## config.mk

```make
export PLATFORM = asap7
export DESIGN_NAME = receptor_serie_nibble
export DESIGN_NICKNAME = d
export VERILOG_FILES = /design/src/rtl/receptor_serie_nibble.sv
export SDC_FILE = /design/constraint.sdc
export NUM_CORES = 1
export LEC_CHECK = 0
export BUFFER_PORTS_ARGS = -buffer_cell BUFx4_ASAP7_75t_R
export CAP_MARGIN = 0
export CORE_MARGIN = 1
export CORE_UTILIZATION = 49
export CORNER = TC
export CTS_BUF_LIST = BUFx2_ASAP7_75t_R BUFx4_ASAP7_75t_R BUFx8_ASAP7_75t_R
export DETAILED_ROUTE_END_ITERATION = 6
export HOLD_SLACK_MARGIN = 8.0
export PLACE_DENSITY = 0.77
export RECOVER_POWER = 100
export SLEW_MARGIN = 0
export SYNTH_ARGS = -nofsm -noshare
export SYNTH_HDL_FRONTEND = slang
export SYNTH_SLANG_ARGS = --single-unit
```

## constraint.sdc

```tcl
# times in ps, capacitances in fF
create_clock -name i_clk -period 196 [get_ports i_clk]
set_input_delay 39.2 -clock i_clk [delete_from_list [all_inputs] [get_ports i_clk]]
set_output_delay 39.2 -clock i_clk [all_outputs]
set_load 1 [all_outputs]
```

## src/rtl/receptor_serie_nibble.sv

```systemverilog
// Serial-to-parallel word receiver with one-word holding buffer and valid/ready output.
// Optional even-parity framing enabled by defining RECEPTOR_PARIDAD_EN.
module receptor_serie_nibble #(
    parameter int WIDTH     = 4,
    parameter bit LSB_FIRST = 1'b1
) (
    input  logic                           i_clk,
    input  logic                           i_rst_n,
    input  logic                           i_bit,
    input  logic                           i_bit_valid,
    input  logic                           i_clear,
    input  logic                           i_ready,
    output logic [WIDTH-1:0]               o_data,
    output logic                           o_valid,
    output logic                           o_overflow,
    output logic [$clog2(WIDTH+1)-1:0]     o_bit_count,
    output logic                           o_parity_err
);
    localparam int CW = $clog2(WIDTH+1);
`ifdef RECEPTOR_PARIDAD_EN
    localparam int FRAME = WIDTH + 1;
`else
    localparam int FRAME = WIDTH;
`endif

    typedef enum logic {COLLECT, HOLD} state_t;

    state_t           state;
    logic [WIDTH-1:0] sr;
    logic [WIDTH-1:0] word;
    logic [CW-1:0]    count;
    logic [CW-1:0]    idx;
    logic             capture;
    logic             done;
    logic             xfer;
    logic             perr;

    assign o_bit_count = count;

    // word is the shift register with this cycle's bit already merged in, so a
    // completing capture can load the full word on the same edge.
    always_comb begin
        capture = i_bit_valid && !i_clear;
        done    = capture && (count == CW'(FRAME-1));
        xfer    = o_valid && i_ready;
        idx     = LSB_FIRST ? count : (CW'(WIDTH-1) - count);
        word    = sr;
        for (int b = 0; b < WIDTH; b++) begin
            if (capture && (count < CW'(WIDTH)) && (idx == CW'(b)))
                word[b] = i_bit;
        end
`ifdef RECEPTOR_PARIDAD_EN
        perr = (^sr) ^ i_bit;
`else
        perr = 1'b0;
`endif
    end

    always_ff @(posedge i_clk) begin
        if (!i_rst_n) begin
            state        <= COLLECT;
            sr           <= '0;
            count        <= '0;
            o_data       <= '0;
            o_valid      <= 1'b0;
            o_overflow   <= 1'b0;
            o_parity_err <= 1'b0;
        end else begin
            if (i_clear) begin
                count <= '0;
            end else if (i_bit_valid) begin
                sr    <= word;
                count <= done ? '0 : count + CW'(1);
            end

            case (state)
                COLLECT: begin
                    if (done) begin
                        o_data       <= word;
                        o_parity_err <= perr;
                        o_valid      <= 1'b1;
                        state        <= HOLD;
                    end
                end
                HOLD: begin
                    if (done) begin
                        if (xfer) begin
                            o_data       <= word;
                            o_parity_err <= perr;
                        end else begin
                            o_overflow   <= 1'b1;
                        end
                    end else if (xfer) begin
                        o_valid <= 1'b0;
                        state   <= COLLECT;
                    end
                end
                default: state <= COLLECT;
            endcase
        end
    end
endmodule

```

* Word-level counts from Yosys, hierarchy flattened
Index checks and enable logic that the tools add are counted.
Storage, ports and cells: register bits 15, bits of input ports 6, output and inout bits 10
Operators by class: add/sub/neg operators 1, magnitude comparators 1, equal/unequal tests 7, mux-type cells 20, bitwise operators 4, reductions and logical operators 15
Operator list (number):
- 1-bit 2-to-1 mux | 12
- 4-bit 2-to-1 mux | 3
- 3-bit AND reduction | 3
- 1-bit logical AND | 8
- 4-bit case mux with 2 select lines | 1
- 3-bit by 2-bit equality test with 1-bit output, second input constant | 2
- 1-bit case mux with 2 select lines | 3
- 2-bit by 1-bit != test with 1-bit output, second input constant | 2
- 2-bit != test, second input constant | 2
- 1-bit inverter | 4
- 3-bit by 1-bit adder with 3-bit output, second input constant | 1
- 3-bit by 1-bit equality test with 1-bit output, second input constant | 1
- 3-bit logical NOT | 1
- 3-bit less-than comparator, second input constant | 1
- 3-bit 2-to-1 mux | 1
- 2-bit AND reduction | 1
- 2-bit OR reduction | 1
- 1-bit logical NOT | 1

* Depth between registers and ports, before layout
Gate-level depths: netlist of run 1.
word-level depth 8, depth in mapped cells 5, depth with buffers taken out 4

* Least setup slack after synthesis of run 1
Ideal clock, no wire load.
kind flip-flop to flip-flop, start register count[2], in the netlist o_bit_count[2], end register o_data[1], library setup time 20.1 ps, data arrival time 186.1 ps, path slack -10.2 ps, cell stages (with the launch flop) 5, path buffers 0, period minus slack after synthesis 206.2 ps, path through DFFHQNx1 AND2x2 AND5x1 AO21x1 OA211x2
Between the ends: cells in the longest elaborated chain, start to end 7, elaborated cells on any way between the ends 14, classes of those cells 1 x order compare; 4 x eq/ne; 5 x mux; 4 x reduce/logical
Ends and longest elaborated chain:
- from (decl) | line 31 | logic [CW-1:0] count;
- from (signal assigned) | line 73 | count <= done ? '0 : count + CW'(1);
- 3-bit less-than comparator | line 49 | if (capture && (count < CW'(WIDTH)) && (idx == CW'(b)))
- 1-bit logical AND (2 in a row) | line 49
- 1-bit 2-to-1 mux | line 49
- 4-bit 2-to-1 mux | line 87 | if (xfer) begin
- 4-bit 2-to-1 mux | line 86 | if (done) begin
- 4-bit case mux with 2 select lines | line 76 | case (state)
- to (signal assigned) | line 79 | o_data <= word;
- to (signal assigned) | line 88 | o_data <= word;
- to (decl) | line 13 | output logic [WIDTH-1:0] o_data,
Parallel ways exist; a longest one is shown, timed or not. The select of a mux whose other input is x is not followed. A chain may end at the register's enable or synchronous reset.

* Final worst setup path of run 1
start register count[1], in the netlist o_bit_count[1], end register o_valid
Between the ends: cells in the longest elaborated chain, start to end 4, elaborated cells on any way between the ends 5, classes of those cells 3 x eq/ne; 2 x reduce/logical
Ends and longest elaborated chain:
- 3-bit by 2-bit equality test with 1-bit output (*) | line 44 | done = capture && (count == CW'(FRAME-1));
- 1-bit logical AND (*) | line 44
- 2-bit != test (no line)
- 3-bit AND reduction (no line) (*)
- to (signal assigned) | line 65 | o_valid <= 1'b0;
- to (signal assigned) | line 81 | o_valid <= 1'b1;
- to (signal assigned) | line 94 | o_valid <= 1'b0;
- to (decl) | line 14 | output logic o_valid,
Mark *: on every way between the ends. The rest lies on a longest branch, timed or not.

==> impl_metrics.env, run 1 <==
export IMPL_outcome="finished, violations left"
export IMPL_violations="negative setup slack"
export IMPL_crit_chain="INVx2 -> BUFx3 -> AND5x2 -> OA21x2 -> OA21x2"
export IMPL_cp_end_kind="flop"
export IMPL_setup_viol=7
export IMPL_drc=0
export IMPL_highest_layer="M5"
export IMPL_diodes=0
export IMPL_critPathMaxStageDelay_ps=62
export IMPL_dp_hpwl_um=121
export IMPL_grt_ovfl_total=0
export IMPL_cts_buffers_inserted=3
export IMPL_final_period_utilization=1.03
export IMPL_drtAntennaViolNets=0
export IMPL_area_growth_pct=37.9
export IMPL_synth_seq_cells=13
export IMPL_numClockSinks=13
export IMPL_rows=15
export IMPL_layout_common_cells="DFFHQNx1, INVx1, BUFx4"
export IMPL_grt_max_degree=14
export IMPL_r2r_start="o_bit_count[1]"
export IMPL_wl_um=159
export IMPL_place_ws_ps=-11.6
export IMPL_firstDrtPassIters=3
export IMPL_syn_num_nets=76
export IMPL_clkSlewWorstSetupHoldPaths_ps=23
export IMPL_globalplace_congestion=0.495
export IMPL_m4_length_um=12
export IMPL_wl_per_cell_um=1.27
export IMPL_p_per_area_mw_per_mm2=11400
export IMPL_grt_pass1_vias=699
export IMPL_synth_top_area_share=0.421
export IMPL_fp_dieW_um=6.28
export IMPL_crit_fanout=7
export IMPL_netlist_instances=70
export IMPL_layout_min_cycle_time_ps=203
export IMPL_synthTopCellsByArea="DFFHQNx1, OA21x2, AO21x1"
export IMPL_slew_violations=0
export IMPL_grt_pass1_wl_um=292
export IMPL_skew_ps=2.47
export IMPL_hold_viol=0
export IMPL_drive_above_1_share=0.547
export IMPL_cts_root_buf="BUFx2"
export IMPL_start_kind="flop"
export IMPL_die_height_um=6.28
export IMPL_worstPathRequired_ps=226
export IMPL_worst_path_buf_inv=2
export IMPL_initial_core_util=0.527
export IMPL_synthDistinctLibCells=22
export IMPL_max_cap_viol_count=0
export IMPL_yosysTopAreaCell="DFFHQNx1"
export IMPL_wl_m2_um=64
export IMPL_ctsHtreeMaxLevel=1
export IMPL_io_pins=16
export IMPL_path_delay_family="flip-flops"
export IMPL_coreArea_sq_um=17.1
export IMPL_synth_warnings=1
export IMPL_tns_ps=-33.8
export IMPL_relSlewSlack=0.794
export IMPL_cpMaxStageDelayCell="DFFHQNx1"
export IMPL_cp_endpoint="o_valid"
export IMPL_fillers=86
export IMPL_syn_cell_area_sq_um=9.00
export IMPL_ir_drop_mv=3.56
export IMPL_reg2reg_to="o_valid"
export IMPL_vias=699
export IMPL_path_depth=5
export IMPL_max_freq_ghz=4.93
export IMPL_cts_buffer_depth=2
export IMPL_reg2reg_slack_ps=-7
export IMPL_fin_nets=102
export IMPL_arrival_ps=232
export IMPL_drtIter0Drc=18
export IMPL_grt_usage=0.0556
export IMPL_final_common_cell="DFFHQNx1"
export IMPL_worst_pin_slew_ps=66.1
export IMPL_io_buffers=14
export IMPL_clock_latency_ps=41
export IMPL_whs_ps=31.2
export IMPL_vias_per_cell=5.59
export IMPL_reg2reg_depth=5
export IMPL_hold_path_class="in -> reg"
export IMPL_layout_setup_ws_ps=-6.66
export IMPL_die_area_sq_um=39.5
export IMPL_synth_area_per_cell_sq_um=0.129
export IMPL_cp_common_cell="OA21x2"
export IMPL_synth_sequential_area_ratio=0.421
export IMPL_crit_type="reg -> reg"
export IMPL_cts_tree="done"
export IMPL_power_leakage_nw=13.7
export IMPL_rsz0062_at_grt="yes"
export IMPL_startpoint="o_bit_count[1]"
export IMPL_route_m3_wl_um=76
timing repair:
action	in CTS	in global routing
gates resized for setup	6	1
setup endpoints to repair	6	9
pin swaps	0	3
hold buffers	0	0
setup buffers	3	0
worst min path at each step:
stage                            from  cells after the start  slack (ps)             end
after floorplan           i_bit_valid                      1          50  o_bit_count[0]
after CTS                     i_rst_n                      2          30  o_bit_count[2]
after global placement          state                      1          62         o_valid
after global routing          i_rst_n                      2          29  o_bit_count[2]
after detailed placement        state                      1          62         o_valid
final                         i_rst_n                      2          31  o_bit_count[2]
through the flow:
step | utilization | instances | total power (W) | cell area, sq um
floorplan | - | 70 | 0.0000916 | 9.03
global placement | 0.686 | 118 | 0.0000986 | 11.7
detailed placement | 0.686 | 118 | 0.0000986 | 11.7
CTS | 0.728 | 125 | 0.000143 | 12.4
global route | 0.727 | 125 | 0.000146 | 12.4
finish | 0.727 | 125 | 0.000142 | 12.4
cell usage after synthesis, drive strengths merged:
master / n
INV: 15
DFFHQN: 13
AO21: 7
OA21: 7
OA211: 5
AND2: 4
AND5: 4
OR5: 4
BUF: 3
AND4: 2
NAND2: 2
AOI21: 1
NOR2: 1
OR3: 1
TIELO: 1
final cells by class:
cell class	count	area, sq um	share of cell area
sequential	13	3.81	0.307
inverter	15	0.744	0.0599
multi-input combinational	38	4.11	0.331
tie	1	0.0437	0.00353
timing repair buffer	24	2.54	0.204
tap	30	0.875	0.0705
clock buffer	4	0.292	0.0235
flip-flops by register name, summed over array words and instances (netlist names):
name         cells
o_bit_count      3
state            1
o_data           4
sr               3
o_valid          1
o_overflow       1
metal layers:
metal	vias to the layer above	track usage
M1	293	-
M2	363	0.117
M3	31	0.104
M4	12	0.0237
M5	0	0.0285
M6	0	0
M7	-	0
cell families (layout without fill, tap and decap cells):
kind of cell,Yosys count,after routing,synth area share
compound gates,20,20,0.225
simple gates,18,18,0.232
buf+inv,18,43,0.117
flops,13,13,0.421
other cells,1,1,0.00486
power by group:
group | internal [W] | switching (W)
Clock | 0.0000207 | 0.0000243
Sequential | 0.0000793 | 0.000000404
Combinational | 0.00000961 | 0.00000759
Total | 0.000110 | 0.0000323
Note: power is estimated with default switching activity, not from simulation.
==> run 2: changes to the inputs <==
--- a/config.mk
+++ b/config.mk
@@ -6,7 +6,7 @@
 export NUM_CORES = 1
 export LEC_CHECK = 0
 export BUFFER_PORTS_ARGS = -buffer_cell BUFx4_ASAP7_75t_R
-export CAP_MARGIN = 0
+export CAP_MARGIN = 20
 export CORE_MARGIN = 1
 export CORE_UTILIZATION = 49
 export CORNER = TC
@@ -14,7 +14,6 @@
 export DETAILED_ROUTE_END_ITERATION = 6
 export HOLD_SLACK_MARGIN = 8.0
 export PLACE_DENSITY = 0.77
-export RECOVER_POWER = 100
 export SLEW_MARGIN = 0
 export SYNTH_ARGS = -nofsm -noshare
 export SYNTH_HDL_FRONTEND = slang
==> impl_metrics.env, run 2 (synthesized netlist as in run 1, its figures left out) <==
export IMPL_setup_viol=7
export IMPL_die_height_um=6.28
export IMPL_vias=698
export IMPL_cts_tree="done"
export IMPL_cpMaxStageDelayCell="DFFHQNx1"
export IMPL_reg2reg_depth=5
export IMPL_clkSlewWorstSetupHoldPaths_ps=23
export IMPL_p_per_area_mw_per_mm2=11400
export IMPL_reg2reg_to="o_valid"
export IMPL_fin_util=0.730
export IMPL_grt_use_m4=0.0237
export IMPL_power_leakage_nw=13.8
export IMPL_io_buffers=14
export IMPL_die_area_sq_um=39.5
export IMPL_path_delay_family="flip-flops"
export IMPL_hold_end="o_bit_count[2]"
export IMPL_relSlewSlack=0.794
export IMPL_cts_buffer_depth=2
export IMPL_crit_fanout=7
export IMPL_wl_per_cell_um=1.27
export IMPL_hold_depth=2
export IMPL_wl_um=159
export IMPL_vias_per_cell=5.58
export IMPL_r2r_start="o_bit_count[1]"
export IMPL_drtIter0Drc=18
export IMPL_grt_pass1_wl_um=292
export IMPL_cp_common_cell="OA21x2"
export IMPL_grt_pass1_vias=699
export IMPL_rows=15
export IMPL_skew_ps=2.47
export IMPL_fp_dieW_um=6.28
export IMPL_cts_buffers_inserted=3
export IMPL_final_common_cell="DFFHQNx1"
export IMPL_drtAntennaViolNets=0
export IMPL_arrival_ps=232
export IMPL_crit_chain="INVx2 -> BUFx3 -> AND5x2 -> OA21x2 -> OA21x2"
export IMPL_postCtsHoldBufs=0
export IMPL_slew_violations=0
export IMPL_hold_viol=0
export IMPL_grt_usage=0.0556
export IMPL_numClockSinks=13
export IMPL_area_growth_pct=38.4
export IMPL_largest_reg_flops=4
export IMPL_dp_hpwl_um=121
export IMPL_grt_ovfl_total=0
export IMPL_reg2reg_slack_ps=-7
export IMPL_drc=0
export IMPL_path_depth=5
export IMPL_gr_usage_m2=0.117
export IMPL_clock_latency_ps=41
export IMPL_crit_type="reg -> reg"
export IMPL_final_period_utilization=1.03
export IMPL_busiest_layer="M2"
export IMPL_layout_setup_ws_ps=-6.66
export IMPL_globalplace_congestion=0.495
export IMPL_grt_max_degree=14
export IMPL_max_cap_viol_count=0
export IMPL_start_kind="flop"
export IMPL_outcome="finished, violations left"
export IMPL_coreArea_sq_um=17.1
export IMPL_worst_hold_startpoint="i_rst_n"
export IMPL_hold_path_class="in -> reg"
export IMPL_diodes=0
export IMPL_drive_above_1_share=0.547
export IMPL_cp_end_kind="flop"
export IMPL_layout_min_cycle_time_ps=203
export IMPL_max_freq_ghz=4.93
export IMPL_layout_common_cells="DFFHQNx1, INVx1, BUFx4, BUFx3"
export IMPL_power_total_w=0.000142
export IMPL_regMostFlops="o_data"
export IMPL_firstDrtPassIters=3
export IMPL_violations="negative setup slack"
export IMPL_worst_path_buf_inv=2
export IMPL_worst_pin_slew_ps=66.1
export IMPL_critPathMaxStageDelay_ps=62
export IMPL_worstPathRequired_ps=226
export IMPL_fin_nets=102
export IMPL_ir_drop_mv=3.56
export IMPL_initial_core_util=0.527
export IMPL_io_pins=16
export IMPL_cts_root_buf="BUFx2"
export IMPL_gr_usage_m3=0.104
export IMPL_rsz0062_at_grt="yes"
export IMPL_ctsHtreeMaxLevel=1
==> run 2: metrics by stage <==
stage | setup WS [ps] | hold WS (ps) | cell area (sq um) | std cells | TNS [ps]
finish | -6.66 | 31.2 | 12.5 | 125 | -28.4
global route | -14.0 | 29.2 | 12.5 | 125 | -84.2
CTS | -6.22 | 29.6 | 12.4 | 125 | -25.7
detailed placement | -11.6 | 62.4 | 11.7 | 118 | -55.7
global placement | -9.27 | 61.9 | 11.7 | 118 | -43.6
floorplan | -0.167 | 49.9 | 9.03 | 70 | -0.660
==> run 2: worst max-delay path by stage <==
stage                         startpoint         to
after CTS                 o_bit_count[1]    o_valid
after global routing      o_bit_count[1]    o_valid
final                     o_bit_count[1]    o_valid
after detailed placement         i_clear  o_data[0]
after floorplan           o_bit_count[0]  o_data[0]
after global placement           i_clear  o_data[0]
==> run 2: repair_timing <==
| action | CTS | global route |
|---|---|---|
| setup buffers | 3 | 0 |
| pin swaps | 0 | 3 |
| endpoints found under the setup margin | 6 | 9 |
| gates resized for setup | 6 | 1 |
==> run 2: power breakdown <==
part	switching, W	leakage (nW)	internal (W)
logic	0.00000773	10.6	0.00000978
clock network	0.0000243	0.273	0.0000207
registers	0.000000404	2.91	0.0000793
==> run 2: area by class of cell <==
type / instances / area, sq um
repair buffers: 24 / 2.55
fillers: 85 / 4.61
clock buffers: 4 / 0.292
inverters: 15 / 0.773
flip-flops and latches: 13 / 3.81
tie cells: 1 / 0.0437
well taps: 30 / 0.875
multi-input cells: 38 / 4.11
==> run 2: metal layers <==
layer	share of wire	up-vias	wire [um]
M6	0	0	0
M7	0	-	0
M5	0.044	0	7
M1	-	293	-
M4	0.069	12	11
M3	0.48	29	76
M2	0.40	364	64
==> run 2: worst register-to-register path: stages, from the launching register on <==
cell and delay, ps:
DFFHQNx1 62, INVx2 18, BUFx3 21, AND5x2 42, OA21x2 28, OA21x2 21
==> run 3: changes to the inputs <==
--- a/config.mk
+++ b/config.mk
@@ -11,9 +11,11 @@
 export CORE_UTILIZATION = 49
 export CORNER = TC
 export CTS_BUF_LIST = BUFx2_ASAP7_75t_R BUFx4_ASAP7_75t_R BUFx8_ASAP7_75t_R
+export CTS_CLUSTER_SIZE = 14
 export DETAILED_ROUTE_END_ITERATION = 6
 export HOLD_SLACK_MARGIN = 8.0
 export PLACE_DENSITY = 0.77
+export SKIP_CTS_REPAIR_TIMING = 1
 export SLEW_MARGIN = 0
 export SYNTH_ARGS = -nofsm -noshare
 export SYNTH_HDL_FRONTEND = slang
==> impl_metrics.env, run 3 (synthesized netlist as in run 1, its figures left out) <==
export IMPL_fin_nets=103
export IMPL_rsz0062_at_grt="yes"
export IMPL_largest_reg_flops=4
export IMPL_die_height_um=6.28
export IMPL_vias_per_cell=5.71
export IMPL_drtAntennaViolNets=0
export IMPL_io_pins=16
export IMPL_hold_viol=0
export IMPL_outcome="finished, violations left"
export IMPL_max_cap_viol_count=0
export IMPL_initial_core_util=0.527
export IMPL_slew_violations=0
export IMPL_cts_tree="done"
export IMPL_layout_area_seq_sq_um=3.81
export IMPL_grt_pass1_wl_um=283
export IMPL_grt_ovfl_total=0
export IMPL_worstPathRequired_ps=233
export IMPL_ctsHtreeMaxLevel=1
export IMPL_skew_ps=2.66
export IMPL_p_per_area_mw_per_mm2=11400
export IMPL_rows=15
export IMPL_route_m3_wl_um=80
export IMPL_m4_length_um=10
export IMPL_fillers=81
export IMPL_wl_per_cell_um=1.32
export IMPL_setup_viol=7
export IMPL_final_period_utilization=1.05
export IMPL_numClockSinks=13
export IMPL_cts_root_buf="BUFx2"
export IMPL_cts_buffer_depth=2
export IMPL_drtIter0Drc=22
export IMPL_switching_share=0.229
export IMPL_layout_min_cycle_time_ps=206
export IMPL_vias=720
export IMPL_crit_type="reg -> reg"
export IMPL_diodes=0
export IMPL_layout_common_cells="DFFHQNx1, INVx1, BUFx4, BUFx3"
export IMPL_worst_pin_slew_ps=67.2
export IMPL_relSlewSlack=0.790
export IMPL_regMostFlops="o_data"
export IMPL_clock_latency_ps=41
export IMPL_netSwitchingPower_w=0.0000328
export IMPL_multi_input_area_sq_um=4.11
export IMPL_fp_dieW_um=6.28
export IMPL_combinationalPowerShare=0.128
export IMPL_max_freq_ghz=4.85
export IMPL_violations="negative setup slack"
export IMPL_final_common_cell="DFFHQNx1"
export IMPL_area_growth_pct=40.0
export IMPL_dp_hpwl_um=121
export IMPL_power_frac_seq=0.557
export IMPL_tns_ps=-42.2
export IMPL_start_kind="flop"
export IMPL_drive_above_1_share=0.552
export IMPL_reg2reg_depth=6
export IMPL_whs_ps=31.0
export IMPL_hold_depth=2
export IMPL_firstDrtPassIters=2
export IMPL_globalplace_congestion=0.495
export IMPL_grt_pass1_vias=681
export IMPL_grt_max_degree=14
export IMPL_coreArea_sq_um=17.1
export IMPL_hold_path_class="in -> reg"
export IMPL_wl_um=166
export IMPL_internal_power_w=0.000110
export IMPL_power_leakage_nw=14.1
export IMPL_clkSlewWorstSetupHoldPaths_ps=23
export IMPL_cts_buffers_inserted=3
export IMPL_layout_setup_ws_ps=-10.3
export IMPL_clock_power_share=0.315
export IMPL_ir_drop_mv=3.58
export IMPL_arrival_ps=243
export IMPL_wl_m2_um=68
export IMPL_die_area_sq_um=39.5
export IMPL_crit_fanout=4
export IMPL_io_buffers=14
export IMPL_drc=0
export IMPL_cp_end_kind="flop"
export IMPL_grt_usage=0.0540
[run 3: area by class of cell]
cell class	instances	share of cell area
Multi-Input combinational cell	38	0.326
Timing Repair Buffer	25	0.214
Tap cell	30	0.0694
Clock buffer	4	0.0231
Inverter	15	0.0613
Tie cell	1	0.00347
Sequential cell	13	0.302
[run 3: path summary, 6_finish.rpt]
kind / startpoint / end / slack, ps
worst min register to register: state / o_valid / 63
worst min-delay path: i_rst_n / o_bit_count[2] / 31
worst max register to register: o_bit_count[0] / o_data[0] / -10
worst max-delay path: o_bit_count[0] / o_data[0] / -10
[run 3: worst max-delay path, stage by stage (launching register included)]
cell      delay (ps)
DFFHQNx1          57
BUFx6f            22
BUFx6f            16
NAND2x1            9
OR5x1             47
OA21x2            21
OA211x2           31
[run 3: metal layers]
metal,up-vias,share of wire,global-route usage
M1,295,-,-
M2,386,0.41,0.113
M3,27,0.48,0.100
M4,12,0.060,0.0237
M5,0,0.036,0.0285
M6,0,0,0
M7,-,0,0
[run 3: power groups by stage]
stage | logic [W] | registers, W | clock network (W)
after CTS | 0.0000157 | 0.0000797 | 0.0000457
after floorplan | 0.00000860 | 0.0000830 | 0
final | 0.0000183 | 0.0000797 | 0.0000451
after global routing | 0.0000191 | 0.0000797 | 0.0000487
after global placement | 0.0000156 | 0.0000830 | 0
after detailed placement | 0.0000156 | 0.0000830 | 0
[run 3: metrics by stage]
stage	instances	area, sq um	worst slack [ps]	total power, W	utilization
after CTS	122	12.0	-17.0	0.000141	0.703
final	126	12.6	-10.3	0.000143	0.738
after global routing	126	12.6	-14.4	0.000147	0.738
after floorplan	70	9.03	-0.167	0.0000916	-
after detailed placement	118	11.7	-11.6	0.0000986	0.686
after global placement	118	11.7	-9.27	0.0000986	0.686
